$ cat config.mk
export PLATFORM = asap7
export DESIGN_NAME = fht_io_ctrl
export DESIGN_NICKNAME = d
export VERILOG_FILES = /design/src/rtl/fht_io_ctrl_pkg.sv /design/src/rtl/fht_io_fifo.sv /design/src/rtl/fht_io_ctrl.sv
export SDC_FILE = /design/constraint.sdc
export NUM_CORES = 1
export LEC_CHECK = 0
export BUFFER_PORTS_ARGS = -buffer_cell BUFx2_ASAP7_75t_R
export CAP_MARGIN = 20
export CORE_AREA = 1.2 1.2 14.7 14.9
export CORNER = WC
export DETAILED_ROUTE_END_ITERATION = 12
export DIE_AREA = 0 0 15.9 16.1
export PLACE_DENSITY_LB_ADDON = 0.3
export SYNTH_ARGS = -nofsm -noshare
export SYNTH_HDL_FRONTEND = slang
export SYNTH_SLANG_ARGS = --single-unit
$ cat constraint.sdc
# times in ps, capacitances in fF
create_clock -name iCLK -period 980 [get_ports iCLK]
set_clock_uncertainty 10 [all_clocks]
set_input_delay 98 -clock iCLK [delete_from_list [all_inputs] [get_ports iCLK]]
set_output_delay 98 -clock iCLK [all_outputs]
set_load 1 [all_outputs]
$ cat src/rtl/fht_io_ctrl_pkg.sv
// Shared definitions for the FHT I/O controller and FHT control:
//   state_t  - I/O controller FSM state encoding
//   calc_n   - points per frame from the bank address width (4 banks)
//   bit_rev  - reverse the low w bits of a value (also used for coefficient
//              index reversal in fht_control)
package fht_io_ctrl_pkg;

  typedef enum logic [2:0] {
    ST_IDLE,
    ST_LOAD,
    ST_START,
    ST_ARM,
    ST_WAIT,
    ST_UNLOAD,
    ST_DRAIN
  } state_t;

  localparam int BANKS      = 4;
  localparam int FIFO_DEPTH = 4;

  function automatic int calc_n(input int a_bit);
    return BANKS << a_bit;
  endfunction

  // Bits of v above w are ignored; the result is zero above bit w-1.
  function automatic logic [31:0] bit_rev(input logic [31:0] v, input int w);
    logic [31:0] src;
    logic [31:0] res;
    src = v;
    res = '0;
    for (int i = 0; i < 32; i++) begin
      if (i < w) begin
        res = {res[30:0], src[0]};
        src = src >> 1;
      end
    end
    return res;
  endfunction

endpackage

$ cat src/rtl/fht_io_fifo.sv
// 4-entry output FIFO holding {last, data} result words.
// Ports:
//   iCLK    clock
//   iRESET  synchronous active-low reset (empties the FIFO, clears storage)
//   iPUSH   write iDATA (caller guarantees the FIFO is not full)
//   iDATA   word to store
//   iPOP    remove head word when oVALID is high
//   oDATA   head word
//   oVALID  FIFO not empty (registered)
//   oCOUNT  occupancy 0..4 (registered)
module fht_io_fifo
  import fht_io_ctrl_pkg::*;
#(
  parameter int DATA_W = 17
) (
  input  logic              iCLK,
  input  logic              iRESET,
  input  logic              iPUSH,
  input  logic [DATA_W-1:0] iDATA,
  input  logic              iPOP,
  output logic [DATA_W-1:0] oDATA,
  output logic              oVALID,
  output logic [2:0]        oCOUNT
);

  logic [DATA_W-1:0] mem [FIFO_DEPTH];
  logic [1:0]        wr_ptr;
  logic [1:0]        rd_ptr;
  logic              do_pop;
  logic [2:0]        cnt_nxt;

  assign do_pop = iPOP & oVALID;
  assign oDATA  = mem[rd_ptr];

  // Simultaneous push and pop leaves occupancy unchanged.
  always_comb begin
    cnt_nxt = oCOUNT;
    if (iPUSH && !do_pop)
      cnt_nxt = oCOUNT + 3'd1;
    else if (!iPUSH && do_pop)
      cnt_nxt = oCOUNT - 3'd1;
  end

  // Storage is cleared on reset so the data output reads zero afterwards.
  always_ff @(posedge iCLK) begin
    if (!iRESET) begin
      wr_ptr <= '0;
      rd_ptr <= '0;
      oCOUNT <= '0;
      oVALID <= 1'b0;
      for (int i = 0; i < FIFO_DEPTH; i++)
        mem[i] <= '0;
    end else begin
      if (iPUSH) begin
        mem[wr_ptr] <= iDATA;
        wr_ptr      <= wr_ptr + 2'd1;
      end
      if (do_pop)
        rd_ptr <= rd_ptr + 2'd1;
      oCOUNT <= cnt_nxt;
      oVALID <= (cnt_nxt != 3'd0);
    end
  end

endmodule

$ cat src/rtl/fht_io_ctrl.sv
// FHT I/O controller: loads a frame of N samples into four banks in
// bit-reversed order, starts the FHT, then streams the result back out in
// natural order through a 4-entry FIFO.
// Ports:
//   iCLK, iRESET                 clock, synchronous active-low reset
//   iIN_VALID/oIN_READY/iIN_DATA input sample stream (natural order)
//   oOUT_VALID/iOUT_READY        result stream handshake
//   oOUT_DATA/oOUT_LAST          result word, marks index N-1
//   oSTART/iRDY                  start pulse to / ready from FHT control
//   iRES_B                       result lives in bank set B
//   oWE/oADDR_WR/oDATA_WR        bank write port (one-hot bank enable)
//   oADDR_RD/oSEL_B              bank read address and set select
//   iDATA_RD_0..3                bank read data, two cycles after issue
//   oBUSY                        high whenever not idle
module fht_io_ctrl
  import fht_io_ctrl_pkg::*;
#(
  parameter int A_BIT = 8,
  parameter int D_BIT = 16
) (
  input  logic             iCLK,
  input  logic             iRESET,
  input  logic             iIN_VALID,
  output logic             oIN_READY,
  input  logic [D_BIT-1:0] iIN_DATA,
  output logic             oOUT_VALID,
  input  logic             iOUT_READY,
  output logic [D_BIT-1:0] oOUT_DATA,
  output logic             oOUT_LAST,
  output logic             oSTART,
  input  logic             iRDY,
  input  logic             iRES_B,
  output logic [3:0]       oWE,
  output logic [A_BIT-1:0] oADDR_WR,
  output logic [D_BIT-1:0] oDATA_WR,
  output logic [A_BIT-1:0] oADDR_RD,
  output logic             oSEL_B,
  input  logic [D_BIT-1:0] iDATA_RD_0,
  input  logic [D_BIT-1:0] iDATA_RD_1,
  input  logic [D_BIT-1:0] iDATA_RD_2,
  input  logic [D_BIT-1:0] iDATA_RD_3,
  output logic             oBUSY
);

  localparam int N  = calc_n(A_BIT);
  localparam int KW = A_BIT + 2;
  localparam logic [KW-1:0] LAST_IDX = KW'(N - 1);

  state_t          state;
  logic [KW-1:0]   k;
  logic [KW-1:0]   j;
  logic [KW-1:0]   rev_k;

  logic            vld_p0, vld_p1;
  logic [1:0]      bank_p0, bank_p1;
  logic            last_p0, last_p1;
  logic [D_BIT-1:0] rd_mux;
  logic [2:0]      fifo_cnt;
  logic [3:0]      owned;

  assign rev_k = KW'(bit_rev(32'(k), KW));

  // Words queued plus reads in flight; a new read is issued only if its
  // word is guaranteed a FIFO slot, so the FIFO can never overflow.
  assign owned = {1'b0, fifo_cnt} + {3'b0, vld_p0} + {3'b0, vld_p1};

  always_comb begin
    rd_mux = iDATA_RD_0;
    case (bank_p1)
      2'd0: rd_mux = iDATA_RD_0;
      2'd1: rd_mux = iDATA_RD_1;
      2'd2: rd_mux = iDATA_RD_2;
      2'd3: rd_mux = iDATA_RD_3;
      default: rd_mux = iDATA_RD_0;
    endcase
  end

  // Stage p1 -> FIFO: read data for the bank recorded at issue
  fht_io_fifo #(.DATA_W(D_BIT + 1)) u_fifo (
    .iCLK   (iCLK),
    .iRESET (iRESET),
    .iPUSH  (vld_p1),
    .iDATA  ({last_p1, rd_mux}),
    .iPOP   (iOUT_READY),
    .oDATA  ({oOUT_LAST, oOUT_DATA}),
    .oVALID (oOUT_VALID),
    .oCOUNT (fifo_cnt)
  );

  always_ff @(posedge iCLK) begin
    if (!iRESET) begin
      state     <= ST_IDLE;
      k         <= '0;
      j         <= '0;
      oIN_READY <= 1'b0;
      oWE       <= '0;
      oADDR_WR  <= '0;
      oDATA_WR  <= '0;
      oSTART    <= 1'b0;
      oADDR_RD  <= '0;
      oSEL_B    <= 1'b0;
      oBUSY     <= 1'b0;
      vld_p0    <= 1'b0;
      vld_p1    <= 1'b0;
      bank_p0   <= '0;
      bank_p1   <= '0;
      last_p0   <= 1'b0;
      last_p1   <= 1'b0;
    end else begin
      oWE    <= '0;
      oSTART <= 1'b0;
      // Stage p0 -> p1: read issued last cycle moves one step along
      vld_p0  <= 1'b0;
      vld_p1  <= vld_p0;
      bank_p1 <= bank_p0;
      last_p1 <= last_p0;

      case (state)
        ST_IDLE: begin
          if (iIN_VALID && iRDY) begin
            state     <= ST_LOAD;
            oIN_READY <= 1'b1;
            oBUSY     <= 1'b1;
            k         <= '0;
          end
        end
        ST_LOAD: begin
          if (iIN_VALID) begin
            oWE      <= 4'b0001 << rev_k[1:0];
            oADDR_WR <= rev_k[KW-1:2];
            oDATA_WR <= iIN_DATA;
            k        <= k + 1'b1;
            if (k == LAST_IDX) begin
              state     <= ST_START;
              oIN_READY <= 1'b0;
              oSTART    <= 1'b1;
            end
          end
        end
        ST_START: state <= ST_ARM;
        // iRDY must drop first so a stale "done" is not mistaken for completion.
        ST_ARM: begin
          if (!iRDY)
            state <= ST_WAIT;
        end
        ST_WAIT: begin
          if (iRDY) begin
            state  <= ST_UNLOAD;
            oSEL_B <= iRES_B;
            j      <= '0;
          end
        end
        // Stage issue -> p0: natural-order read of index j
        ST_UNLOAD: begin
          if (owned < 4'd4) begin
            oADDR_RD <= j[KW-1:2];
            vld_p0   <= 1'b1;
            bank_p0  <= j[1:0];
            last_p0  <= (j == LAST_IDX);
            j        <= j + 1'b1;
            if (j == LAST_IDX)
              state <= ST_DRAIN;
          end
        end
        ST_DRAIN: begin
          if (!oOUT_VALID && !vld_p0 && !vld_p1) begin
            state  <= ST_IDLE;
            oBUSY  <= 1'b0;
            oSEL_B <= 1'b0;
          end
        end
        default: state <= ST_IDLE;
      endcase
    end
  end

endmodule

After elaboration in Yosys (flattened, before gate mapping)
Memory sizes are Yosys's and may differ from the RTL's. A register that Yosys moved wholly into a read port is not among the register bits.
Index checks and enable logic that the tools add are counted.
{"block": "word_totals", "ff_bits": 79, "latch_bits": 0, "ramBits": 68, "mem_bits_ro": 0, "input_bits": 86, "mem_count": 1}
{"block": "classes", "n_addsub": 8, "n_mul": 0, "n_div": 0, "n_lt_le_gt_ge": 1, "n_eq_ne": 19, "shift": 1, "n_mux": 37, "n_bitwise": 1, "reduce_logical": 27}
{"memory": "u_fifo.mem", "depth": 4, "word_bits": 17, "rd": 1, "rd_ports_with_merged_regs": 1, "write_ports": 4, "line_no": "fht_io_fifo.sv:26", "source": "logic [DATA_W-1:0] mem [FIFO_DEPTH];"}
{"op": "$pmux W16 S4", "n": 1}
{"op": "$mux W10", "n": 4}
{"op": "$pmux W10 S2", "n": 2}
{"op": "$mux W3", "n": 10}
{"op": "$pmux W3 S7", "n": 1}
{"op": "$add A10 B1 Y10 const B", "n": 2}
{"op": "$eq A10 B10 Y1 const B", "n": 2}
{"op": "$mux W17", "n": 1}
{"op": "$reduce_or A17 Y1", "n": 1}
{"op": "$ne A2 B2 Y1 const B", "n": 8}
{"op": "$reduce_and A3 Y1", "n": 5}
{"op": "$mux W1", "n": 12}
{"op": "$eq A3 B3 Y1 const B", "n": 3}
{"op": "$reduce_and A8 Y1", "n": 1}
{"op": "$reduce_bool A2 Y1", "n": 4}
{"op": "$eq A3 B2 Y1 const B", "n": 2}
{"op": "$mux W2", "n": 3}
{"op": "$pmux W1 S2", "n": 3}
{"op": "$reduce_and A2 Y1", "n": 3}
{"op": "$logic_and A1 B1 Y1", "n": 5}
{"op": "$add A2 B1 Y2 const B", "n": 2}
{"op": "$add A3 B1 Y4", "n": 1}
{"op": "$add A4 B1 Y4", "n": 1}
{"op": "$eq A2 B2 Y1 const B", "n": 2}
{"op": "other kinds (12)", "n": 15}

Logic depth before layout (Yosys ltp)
Gate-level depths: netlist of the first run.
{"block": "depth", "depth_word": 5, "mapped_depth": 8, "ltp_nobuf": 5}

By module
A second synthesis of the first run with hierarchy kept.
{"block": "hier_totals", "cells_unflattened": 995, "hier_area_um2": 115.153}
{"module": "fht_io_ctrl", "n_inst": 1, "cells_each": 549, "area_per_inst_um2": 61.513}
{"module": "fht_io_fifo", "n_inst": 1, "cells_each": 446, "area_per_inst_um2": 53.640}

Worst setup path before layout of the first run
Ideal clock, no wire load.
{"block": "synth_path", "path_kind": "register to register", "startpoint": "register k[0]", "endpoint": "register state[1]", "arrival_time_ps": 422.1, "required_time_ps": 961.8, "path_slack_ps": 539.7, "path_stages_with_launch": 7, "path_buffers": 1, "period_less_slack_ps": 440.3, "path_cell_list": "DFFHQNx1 -> OR4x2 -> OR3x2 -> OA21x2 -> OR3x1 -> AO32x1 -> BUFx3"}
{"block": "synth_between", "elab_chain_cells": 3}
{"item": "start: declaration", "line_no": "fht_io_ctrl.sv:50", "source": "logic [KW-1:0] k;"}
{"item": "start signal: assignment", "line_no": "fht_io_ctrl.sv:132", "source": "k <= k + 1'b1;"}
{"item": "$eq A10 B10 Y1", "line_no": "fht_io_ctrl.sv:133", "source": "if (k == LAST_IDX) begin"}
{"item": "$ne A2 B2 Y1 (no line)"}
{"item": "$reduce_and A8 Y1 (no line)"}
{"item": "end signal: assignment", "line_no": "fht_io_ctrl.sv:134", "source": "state <= ST_START;"}
{"item": "end signal: assignment", "line_no": "fht_io_ctrl.sv:140", "source": "ST_START: state <= ST_ARM;"}
{"item": "end signal: assignment", "line_no": "fht_io_ctrl.sv:144", "source": "state <= ST_WAIT;"}
{"item": "end: declaration", "line_no": "fht_io_ctrl.sv:49", "source": "state_t state;"}
No other way between the ends.
A chain may end at the register's enable or synchronous reset.

==> qor.csv, run 1 <==
stage,metric,value,unit
die,die height,16.1,µm
setup_path,CP arrival,595,ps
place,gpl congestion,0.563,
detailed_routing,DR WL/cell,1.95,µm
synthesis,ys flop type,DFFHQNx1,
setup_path,CP endpoint kind,output port,
cts,clock latency on the worst-skew pair,123,ps
place,placed cell count,1090,
detailed_routing,TritonRoute pass-1 iters,4,
detailed_routing,M4 WL,208,µm
sta,slew of the pin with the lowest slew margin,245,ps
cts,postcts setup bufs,0,
setup_path,reg2reg start,state[1],
layout,layout cell share with drive strength beyond 1,0.353,
sta,setup TNS,0,ps
synthesis,Synth area leaders,"DFFHQNx1 39%, AO21x1 9.0%, OA211x2 8.2%",
setup_path,Worst R2R Setup Slack,482,ps
cts,CTS tree,done,
setup_path,Critical Path End,oOUT_DATA[12],
sta,RSZ-0062 raised after global routing,no,
grt,first-pass GRT wire length,3.45,mm
cts,Longest Clk Path Bufs,2,
sta,"Setup violations, final",0,
detailed_routing,Routed WL,2.19,mm
sta,Final Slew Violations,0,
synthesis,top cell type by total area after synthesis,DFFHQNx1,
synthesis,Netlist cell types,31,
cts,htree depth,4,
detailed_routing,Final ANT Viol Nets,0,
setup_path,Setup Crit Path Kind,flop to output port,
synthesis,area share of the largest cell type after synthesis,0.394,
cts,clk sinks,149,
sta,crit path time final,703,ps
layout,nets@finish,1095,
grt,Overflow after GRT,0,
detailed_routing,Vias/cell,7.16,
detailed_routing,drt drc,0,
synthesis,Avg Synthesized Cell Area,0.116,µm²
grt,largest net degree at the start of global routing,67,
hold_path,Hold Crit Class,input pin to flop,
grt,gr usage total,0.103,
layout,synth-to-layout area growth,10.2,%
detailed_routing,via count,8027,
cts,Post-CTS Resized,0,
detailed_routing,DR iter-0 viols,270,
die,die area,256,µm²
setup_path,Reg2Reg Depth,6,
synthesis,Post-Syn Instances,952,
status,run status,completed,
power_and_ir_drop,worst IR drop on VDD,1.03,mV
synthesis,Synth Register Bits,149,
synthesis,most common cell in the netlist,INVx1,
layout,number of diodes,0,
die,Initial Util,0.608,
synthesis,Ys Warns,1,
power_and_ir_drop,P per Cell Area,2780,nW/µm²
job,maxcap violations,0,
die,Ports,144,
die,Rows,50,
detailed_routing,WL M2,788,µm
die,floorplan die width,15.9,µm
setup_path,CP required,872,ps
layout,Finished Layout Cells,1121,
grt,number of global-route vias before repair,7408,
sta,"Hold Vio Cnt, Final",0,
synthesis,async set-reset flop share out of synthesis,0,
cts,# hold bufs at CTS,0,
detailed_routing,M3 wire length,1.05,mm
setup_path,startpoint types,flop,
setup_path,crit-path max FO,43,
synthesis,synthesized area,110,µm²
sta,fmax,1.42,GHz
cts,Clock transition at path regs,23,ps
cts,clk root buf,BUFx4,
sta,Slew Limit Headroom,0.236,
place,I/O Buffers,143,
synthesis,synth cell count leaders,"166 x INVx1, 149 x DFFHQNx1, 113 x AO21x1, 103 x BUFx2, 78 x OA211x2",
cts,total CTS buffers,17,
synthesis,"Seq/Total Area, Yosys",0.394,
sta,final worst-path cycle share,0.717,
power_and_ir_drop,Pleak,1.63,µW
synthesis,syn nets,1038,
place,Final HPWL DP,1.55,mm
die,core area,182,µm²
setup_path,Reg-to-Reg End,k[8],
==> area by class of cell <==
class / instances / area [µm²]
Timing Repair Buffer: 149 / 10.9
Tap cell: 100 / 2.92
Multi-Input combinational cell: 525 / 51.4
Clock inverter: 4 / 0.321
Fill cell: 1030 / 59.9
Inverter: 167 / 7.32
Clock buffer: 27 / 5.26
Sequential cell: 149 / 43.5
==> routing by layer <==
metal  share of wire  track usage  vias to the layer above
M1                 -            -                     3221
M4             0.095       0.0288                      119
M3              0.48        0.201                      489
M7                 0            0                        -
M6                 0            0                        0
M2              0.36        0.226                     4198
M5             0.065       0.0481                        0
==> power by group <==
group          switching (µW)  internal [µW]
combinational            20.2           20.1
clock                    53.1           88.1
sequential               4.47            150
==> cell families after synthesis <==
group,count (synthesis),synth area share
xor+xnor,8,0.0118
flops,149,0.394
simple gates,256,0.209
compound gates,260,0.243
buf+inv,278,0.141
fa+ha+maj,1,0.00119
==> registers in the layout, indices dropped and copies added (netlist names), 2 cells and up, named ones only <==
signal         flops
oADDR_RD           8
oDATA_WR          16
bank_p1            2
j                 10
k                 10
u_fifo.wr_ptr      2
bank_p0            2
state              3
oADDR_WR           8
u_fifo.oCOUNT      3
oWE                4
u_fifo.rd_ptr      2
u_fifo.mem        68
==> worst min path at each step <==
stage | start | endpoint | slack (ps) | depth (start not counted)
finish | iOUT_READY | flop | 39 | 4
detailed placement | bank_p0[1] | bank_p1[1] | 67 | 1
floorplan | bank_p0[0] | bank_p1[0] | 64 | 1
global route | iOUT_READY | flop | 33 | 4
global placement | bank_p0[1] | bank_p1[1] | 67 | 1
CTS | iOUT_READY | flop | 36 | 4
==> metrics by stage <==
stage	utilization	total power (µW)	worst slack (ps)	area [µm²]	hold slack (ps)
6_report	0.670	338	277	122	38.6
5_1_grt	0.670	345	253	122	32.9
2_1_floorplan	-	193	540	110	64.1
3_3_place_gp	0.639	201	412	116	67.2
4_1_cts	0.670	338	277	122	35.7
3_5_place_dp	0.639	201	409	116	67.5
==> placed cells by master, fill, tap and decap left out, types with 3 or more instances in the layout <==
master,instances
AND2x2,32
AND3x1,66
AND4x1,10
AO21x1,113
AO32x1,18
AOI211x1,3
AOI21x1,7
BUFx10,19
BUFx2,151
DFFHQNx1,147
INVx1,166
INVx3,3
NAND2x1,55
NOR2x1,36
OA211x2,78
OA21x2,27
OAI21x1,12
OR2x2,24
OR3x1,15
OR4x1,5
OR4x2,4
OR5x1,3
XNOR2x2,4
XOR2x2,3
==> critical path, stage by stage (launching register included) <==
cell and delay, ps:
DFFHQNx3 188, BUFx2 129, NAND2x1 25, OA211x2 59
AO21x1 34, BUFx2 30
Note: power is estimated with default switching activity, not from simulation.
==> run 2: changes to the inputs <==
- CORE_AREA: 1.2 1.2 14.7 14.9 -> 1.2 1.2 15.3 15.5
- DIE_AREA: 0 0 15.9 16.1 -> 0 0 16.5 16.7
- clock period: 980 -> 660 ps (I/O delays scaled with it)
==> run 2 against run 1 <==
Compared with the run above: die area is 7.6% higher; wire length is 1.3% lower; count of clock-buffer cells in the layout is 8 lower; setup slack worse by 210 ps; register-to-register slack worse by 320 ps; cell count is 0.71% higher; sequential share of layout area is 0.53 points lower; non-clock buffer count is 3 higher; first-iteration DRC count is 8.9% higher; largest cell class unchanged; largest power group unchanged.
==> qor.csv, run 2 (synthesized netlist as in run 1, its figures left out) <==
stage,metric,value,unit,change
job,maxcap violations,0,,unchanged
setup_path,Setup Crit Path Kind,flop to output port,,unchanged
detailed_routing,Routed WL,2.16,mm,was 2.19 mm
setup_path,CP Cell Sequence,BUFx2 > NAND2x1 > OA211x2 > AO21x1 > BUFx2,,unchanged
sta,crit path time final,591,ps,
grt,gr usage total,0.0958,,was 0.103
sta,final worst-path cycle share,0.896,,
layout,max reg flops,68,,unchanged
die,Rows,52,,was 50
setup_path,max incr delay on CP,151,ps,was 188 ps
sta,setup ws final,68.9,ps,was 277 ps
setup_path,startpoint types,flop,,unchanged
setup_path,Critical-path top delay cell,DFFHQNx3,,unchanged
cts,clk sinks,149,,unchanged
die,floorplan die width,16.5,µm,was 15.9 µm
sta,slew of the pin with the lowest slew margin,246,ps,was 245 ps
place,gpl congestion,0.555,,was 0.563
cts,Clock transition at path regs,26,ps,was 23 ps
die,die height,16.7,µm,was 16.1 µm
cts,htree depth,4,,unchanged
power_and_ir_drop,Pleak,1.63,µW,about the same
sta,"Hold Vio Cnt, Final",0,,unchanged
status,run status,completed,,unchanged
layout,most frequent cells in the layout,"166 x INVx1, 148 x BUFx2, 147 x DFFHQNx1",,"was 166 x INVx1, 151 x BUFx2, 147 x DFFHQNx1"
sta,fmax,1.69,GHz,
setup_path,crit-path max FO,22,,was 43
detailed_routing,via count,7946,,was 8027
power_and_ir_drop,P per Cell Area,4040,nW/µm²,was 2780 nW/µm²
layout,synth-to-layout area growth,11.8,%,was 10.2%
cts,CTS tree,done,,unchanged
setup_path,CP endpoint kind,output port,,unchanged
detailed_routing,WL M2,791,µm,was 788 µm
power_and_ir_drop,worst IR drop on VDD,2.15,mV,was 1.03 mV
setup_path,CP required,584,ps,was 872 ps
detailed_routing,drt drc,0,,unchanged
cts,Longest Clk Path Bufs,2,,unchanged
detailed_routing,TritonRoute pass-1 iters,4,,unchanged
sta,RSZ-0062 raised after global routing,no,,unchanged
detailed_routing,M3 wire length,1.04,mm,was 1.05 mm
setup_path,CP arrival,515,ps,was 595 ps
sta,setup TNS,0,ps,unchanged
cts,postcts setup bufs,0,,unchanged
layout,layout cell share with drive strength beyond 1,0.355,,was 0.353
layout,fill cell count,1068,,was 1030
die,Initial Util,0.560,,was 0.608
detailed_routing,DR iter-0 viols,294,,was 270
detailed_routing,DR WL/cell,1.91,µm,was 1.95 µm
detailed_routing,Final ANT Viol Nets,0,,unchanged
setup_path,"most used cell, CP",BUFx2,,unchanged
layout,nets@finish,1098,,was 1095
layout,"leading cell type in the layout, fill and taps excluded",INVx1,,unchanged
setup_path,CP bufs+invs,2,,unchanged
place,Final HPWL DP,1.51,mm,was 1.55 mm
die,die area,276,µm²,was 256 µm²
cts,clk root buf,BUFx4,,unchanged
cts,clock latency on the worst-skew pair,127,ps,was 123 ps
sta,Slew Limit Headroom,0.232,,was 0.236
place,I/O Buffers,143,,unchanged
detailed_routing,M4 WL,210,µm,was 208 µm
setup_path,top cell family by delay on the critical path,flip-flops,,unchanged
layout,Regs by FF count,"u_fifo.mem x68, oDATA_WR x16",,unchanged
hold_path,Hold Crit Class,input pin to flop,,unchanged
layout,number of diodes,0,,unchanged
sta,"Setup violations, final",0,,unchanged
sta,Final Slew Violations,0,,unchanged
grt,first-pass GRT wire length,3.44,mm,was 3.45 mm
detailed_routing,Vias/cell,7.04,,was 7.16
cts,total CTS buffers,17,,unchanged
grt,Overflow after GRT,0,,unchanged
die,core area,197,µm²,was 182 µm²
die,Ports,144,,unchanged
grt,largest net degree at the start of global routing,95,,was 67
layout,Biggest register,u_fifo.mem,,unchanged
place,pre-CTS setup slack,160,ps,was 409 ps
grt,number of global-route vias before repair,7295,,was 7408
[run 2: cell type report]
cell class / instances / area (µm²) / share of cell area
Multi-Input combinational cell: 525 / 51.4 / 0.416
Sequential cell: 149 / 43.5 / 0.352
Timing Repair Buffer: 152 / 11.3 / 0.0912
Inverter: 167 / 7.32 / 0.0593
Clock buffer: 19 / 4.01 / 0.0325
Tap cell: 104 / 3.03 / 0.0246
Clock inverter: 13 / 2.92 / 0.0236
[run 2: final timing paths]
check	from	to	slack, ps	cells after the start
worst max-delay path	flop	oOUT_DATA[10]	69	5
worst min register to register	bank_p0[0]	bank_p1[0]	60	1
worst max register to register	state[1]	oWE[3]	159	5
worst min-delay path	iIN_DATA[15]	oDATA_WR[15]	8	3
[run 2: report_power, final]
group          total, µW  internal (µW)  switching [µW]
Combinational       61.4           30.2            30.1
Sequential           229            222            6.27
Clock                208            112            96.0
Total                499            365             132
[run 2: worst register-to-register path: cells and delay by family (launching register included)]
kind | cells | stage delay [ps]
simple gates | 3 | 239
buf+inv | 2 | 98
flops | 1 | 131
[run 2: layer usage]
layer / share of wire / global-route usage / up-vias
M1: - / - / 3228
M2: 0.37 / 0.212 / 4144
M3: 0.48 / 0.186 / 459
M4: 0.097 / 0.0346 / 115
M5: 0.054 / 0.0359 / 0
M6: 0 / 0 / 0
M7: 0 / 0 / -
[run 2: through the flow]
step | std cells | power (µW) | hold WS (ps) | util | instance area, µm²
after floorplan | 952 | 285 | 64.1 | - | 110
after global placement | 1095 | 298 | 66.3 | 0.590 | 116
after detailed placement | 1095 | 298 | 67.1 | 0.590 | 116
after CTS | 1128 | 500 | 0.270 | 0.626 | 123
after global routing | 1129 | 512 | 1.42 | 0.626 | 123
final | 1129 | 499 | 8.45 | 0.626 | 123
[run 2: repair_timing]
item	4_1_cts	5_1_grt
hold buffers	1	1
endpoints found under the hold margin	4	2
gates resized for setup	0	0
==> run 3: changes to the inputs <==
- PLACE_DENSITY: unset -> 0.8
- PLACE_DENSITY_LB_ADDON: 0.3 -> unset
==> run 3 against run 2 <==
Compared with the run above: first-iteration DRC count rose by 15%; combinational power barely moved; sequential share of layout area barely moved; die area did not move; via count rose by 1.0%; largest power group is now clock.
==> qor.csv, run 3 (synthesized netlist as in run 1, its figures left out) <==
stage,metric,value,unit,change
status,run status,completed,,unchanged
sta,"Setup violations, final",0,,unchanged
layout,Regs by FF count,"u_fifo.mem x68, oDATA_WR x16",,unchanged
layout,synth-to-layout area growth,12.0,%,was 11.8%
die,core area,197,µm²,unchanged
power_and_ir_drop,Pleak,1.66,µW,was 1.63 µW
sta,setup ws final,71.4,ps,was 68.9 ps
layout,most frequent cells in the layout,"166 x INVx1, 147 x DFFHQNx1, 147 x BUFx2",,"was 166 x INVx1, 148 x BUFx2, 147 x DFFHQNx1"
sta,crit path time final,589,ps,was 591 ps
setup_path,Setup Crit Path Kind,flop to output port,,unchanged
grt,Overflow after GRT,0,,unchanged
sta,final worst-path cycle share,0.892,,was 0.896
layout,fill cell count,1040,,was 1068
cts,clock latency on the worst-skew pair,125,ps,was 127 ps
detailed_routing,Routed WL,2.15,mm,was 2.16 mm
detailed_routing,Final ANT Viol Nets,0,,unchanged
cts,postcts setup bufs,0,,unchanged
sta,slew of the pin with the lowest slew margin,242,ps,was 246 ps
place,I/O Buffers,143,,unchanged
grt,largest net degree at the start of global routing,106,,was 95
setup_path,CP required,584,ps,about the same
setup_path,startpoint types,flop,,unchanged
detailed_routing,DR iter-0 viols,338,,was 294
setup_path,CP endpoint kind,output port,,unchanged
detailed_routing,via count,8026,,was 7946
layout,Biggest register,u_fifo.mem,,unchanged
place,Final HPWL DP,1.51,mm,about the same
sta,Final Slew Violations,0,,unchanged
layout,area of the multi-input gates,51.4,µm²,unchanged
grt,first-pass GRT wire length,3.42,mm,was 3.44 mm
detailed_routing,drt drc,0,,unchanged
sta,setup TNS,0,ps,unchanged
setup_path,CP arrival,513,ps,was 515 ps
place,pre-CTS setup slack,171,ps,was 160 ps
cts,clk root buf,BUFx4,,unchanged
cts,htree depth,4,,unchanged
place,gpl congestion,0.561,,was 0.555
layout,number of diodes,0,,unchanged
power_and_ir_drop,worst IR drop on VDD,2.01,mV,was 2.15 mV
grt,number of global-route vias before repair,7296,,was 7295
cts,Clock transition at path regs,24,ps,was 26 ps
detailed_routing,DR WL/cell,1.91,µm,about the same
cts,Longest Clk Path Bufs,2,,unchanged
setup_path,crit-path max FO,21,,was 22
hold_path,Hold Crit Class,input pin to flop,,unchanged
detailed_routing,Vias/cell,7.12,,was 7.04
grt,gr usage total,0.0950,,was 0.0958
sta,fmax,1.70,GHz,was 1.69 GHz
job,maxcap violations,0,,unchanged
layout,max reg flops,68,,unchanged
cts,clk sinks,149,,unchanged
setup_path,Reg2Reg Depth,5,,unchanged
die,Ports,144,,unchanged
die,die area,276,µm²,unchanged
layout,"leading cell type in the layout, fill and taps excluded",INVx1,,unchanged
layout,layout cell share with drive strength beyond 1,0.354,,was 0.355
layout,Storage cell area,43.5,µm²,unchanged
cts,CTS tree,done,,unchanged
die,die height,16.7,µm,unchanged
cts,total CTS buffers,17,,unchanged
die,floorplan die width,16.5,µm,unchanged
detailed_routing,TritonRoute pass-1 iters,5,,was 4
die,Initial Util,0.560,,unchanged
die,Rows,52,,unchanged
setup_path,Worst R2R Setup Slack,169,ps,was 159 ps
layout,nets@finish,1097,,was 1098
sta,"Hold Vio Cnt, Final",0,,unchanged
hold_path,cell depth of the worst hold path,4,,was 3
sta,RSZ-0062 raised after global routing,no,,unchanged
sta,Slew Limit Headroom,0.243,,was 0.232
power_and_ir_drop,P per Cell Area,4300,nW/µm²,was 4040 nW/µm²
[run 3: changes by cell type in the layout (fill, tap and decap cells not counted), moves of 2 or more]
cell / previous run / this run
CKINVDCx8: 2 / 0
CKINVDCx6p67: 2 / 0
INVx6: 2 / 5
BUFx24: 1 / 4
INVx5: 3 / 1
[run 3: where the power goes]
part / total (µW) / switching, µW / internal (µW)
clock: 240 / 91.1 / 149
sequential: 229 / 6.25 / 223
combinational: 61.5 / 30.3 / 30.1
[run 3: final timing paths]
check	from	end
worst max register to register	state[1]	oWE[3]
worst min-delay path	iOUT_READY	u_fifo.rd_ptr[0]
worst max-delay path	flop	oOUT_DATA[7]
worst min register to register	bank_p0[1]	bank_p1[1]
[run 3: area by class of cell]
type                    instances  share of cell area
inverters                     167              0.0592
clock inverters                 9              0.0133
flip-flops and latches        149               0.352
multi-input cells             525               0.416
clock buffers                  23              0.0447
repair buffers                151              0.0903
well taps                     104              0.0245
[run 3: stage by stage]
step / utilization / power [µW] / hold WS, ps / instance area, µm² / cells
finish: 0.627 / 531 / 7.26 / 124 / 1128
detailed placement: 0.590 / 298 / 66.4 / 116 / 1095
global placement: 0.590 / 297 / 66.0 / 116 / 1095
CTS: 0.627 / 532 / 5.94 / 124 / 1128
global route: 0.627 / 543 / 2.24 / 124 / 1128
floorplan: - / 285 / 64.1 / 110 / 952
[run 3: layer usage]
metal / track usage / routed length [µm] / up-vias / share of wire
M1: - / - / 3225 / -
M2: 0.217 / 793 / 4196 / 0.37
M3: 0.177 / 1000 / 483 / 0.47
M4: 0.0346 / 229 / 122 / 0.11
M5: 0.0384 / 129 / 0 / 0.060
M6: 0 / 0 / 0 / 0
M7: 0 / 0 / - / 0
[run 3: critical path, cell delays in order (launching register included)]
cell and delay [ps]:
DFFHQNx3 145, BUFx2 90, NAND2x1 23, OA211x2 57, AO21x1 36, BUFx2 31
[run 3: what timing repair did]
item                                   in CTS  in global routing
endpoints found under the hold margin       5                  0
hold buffers                                1                  0
gates resized for setup                     0                  0
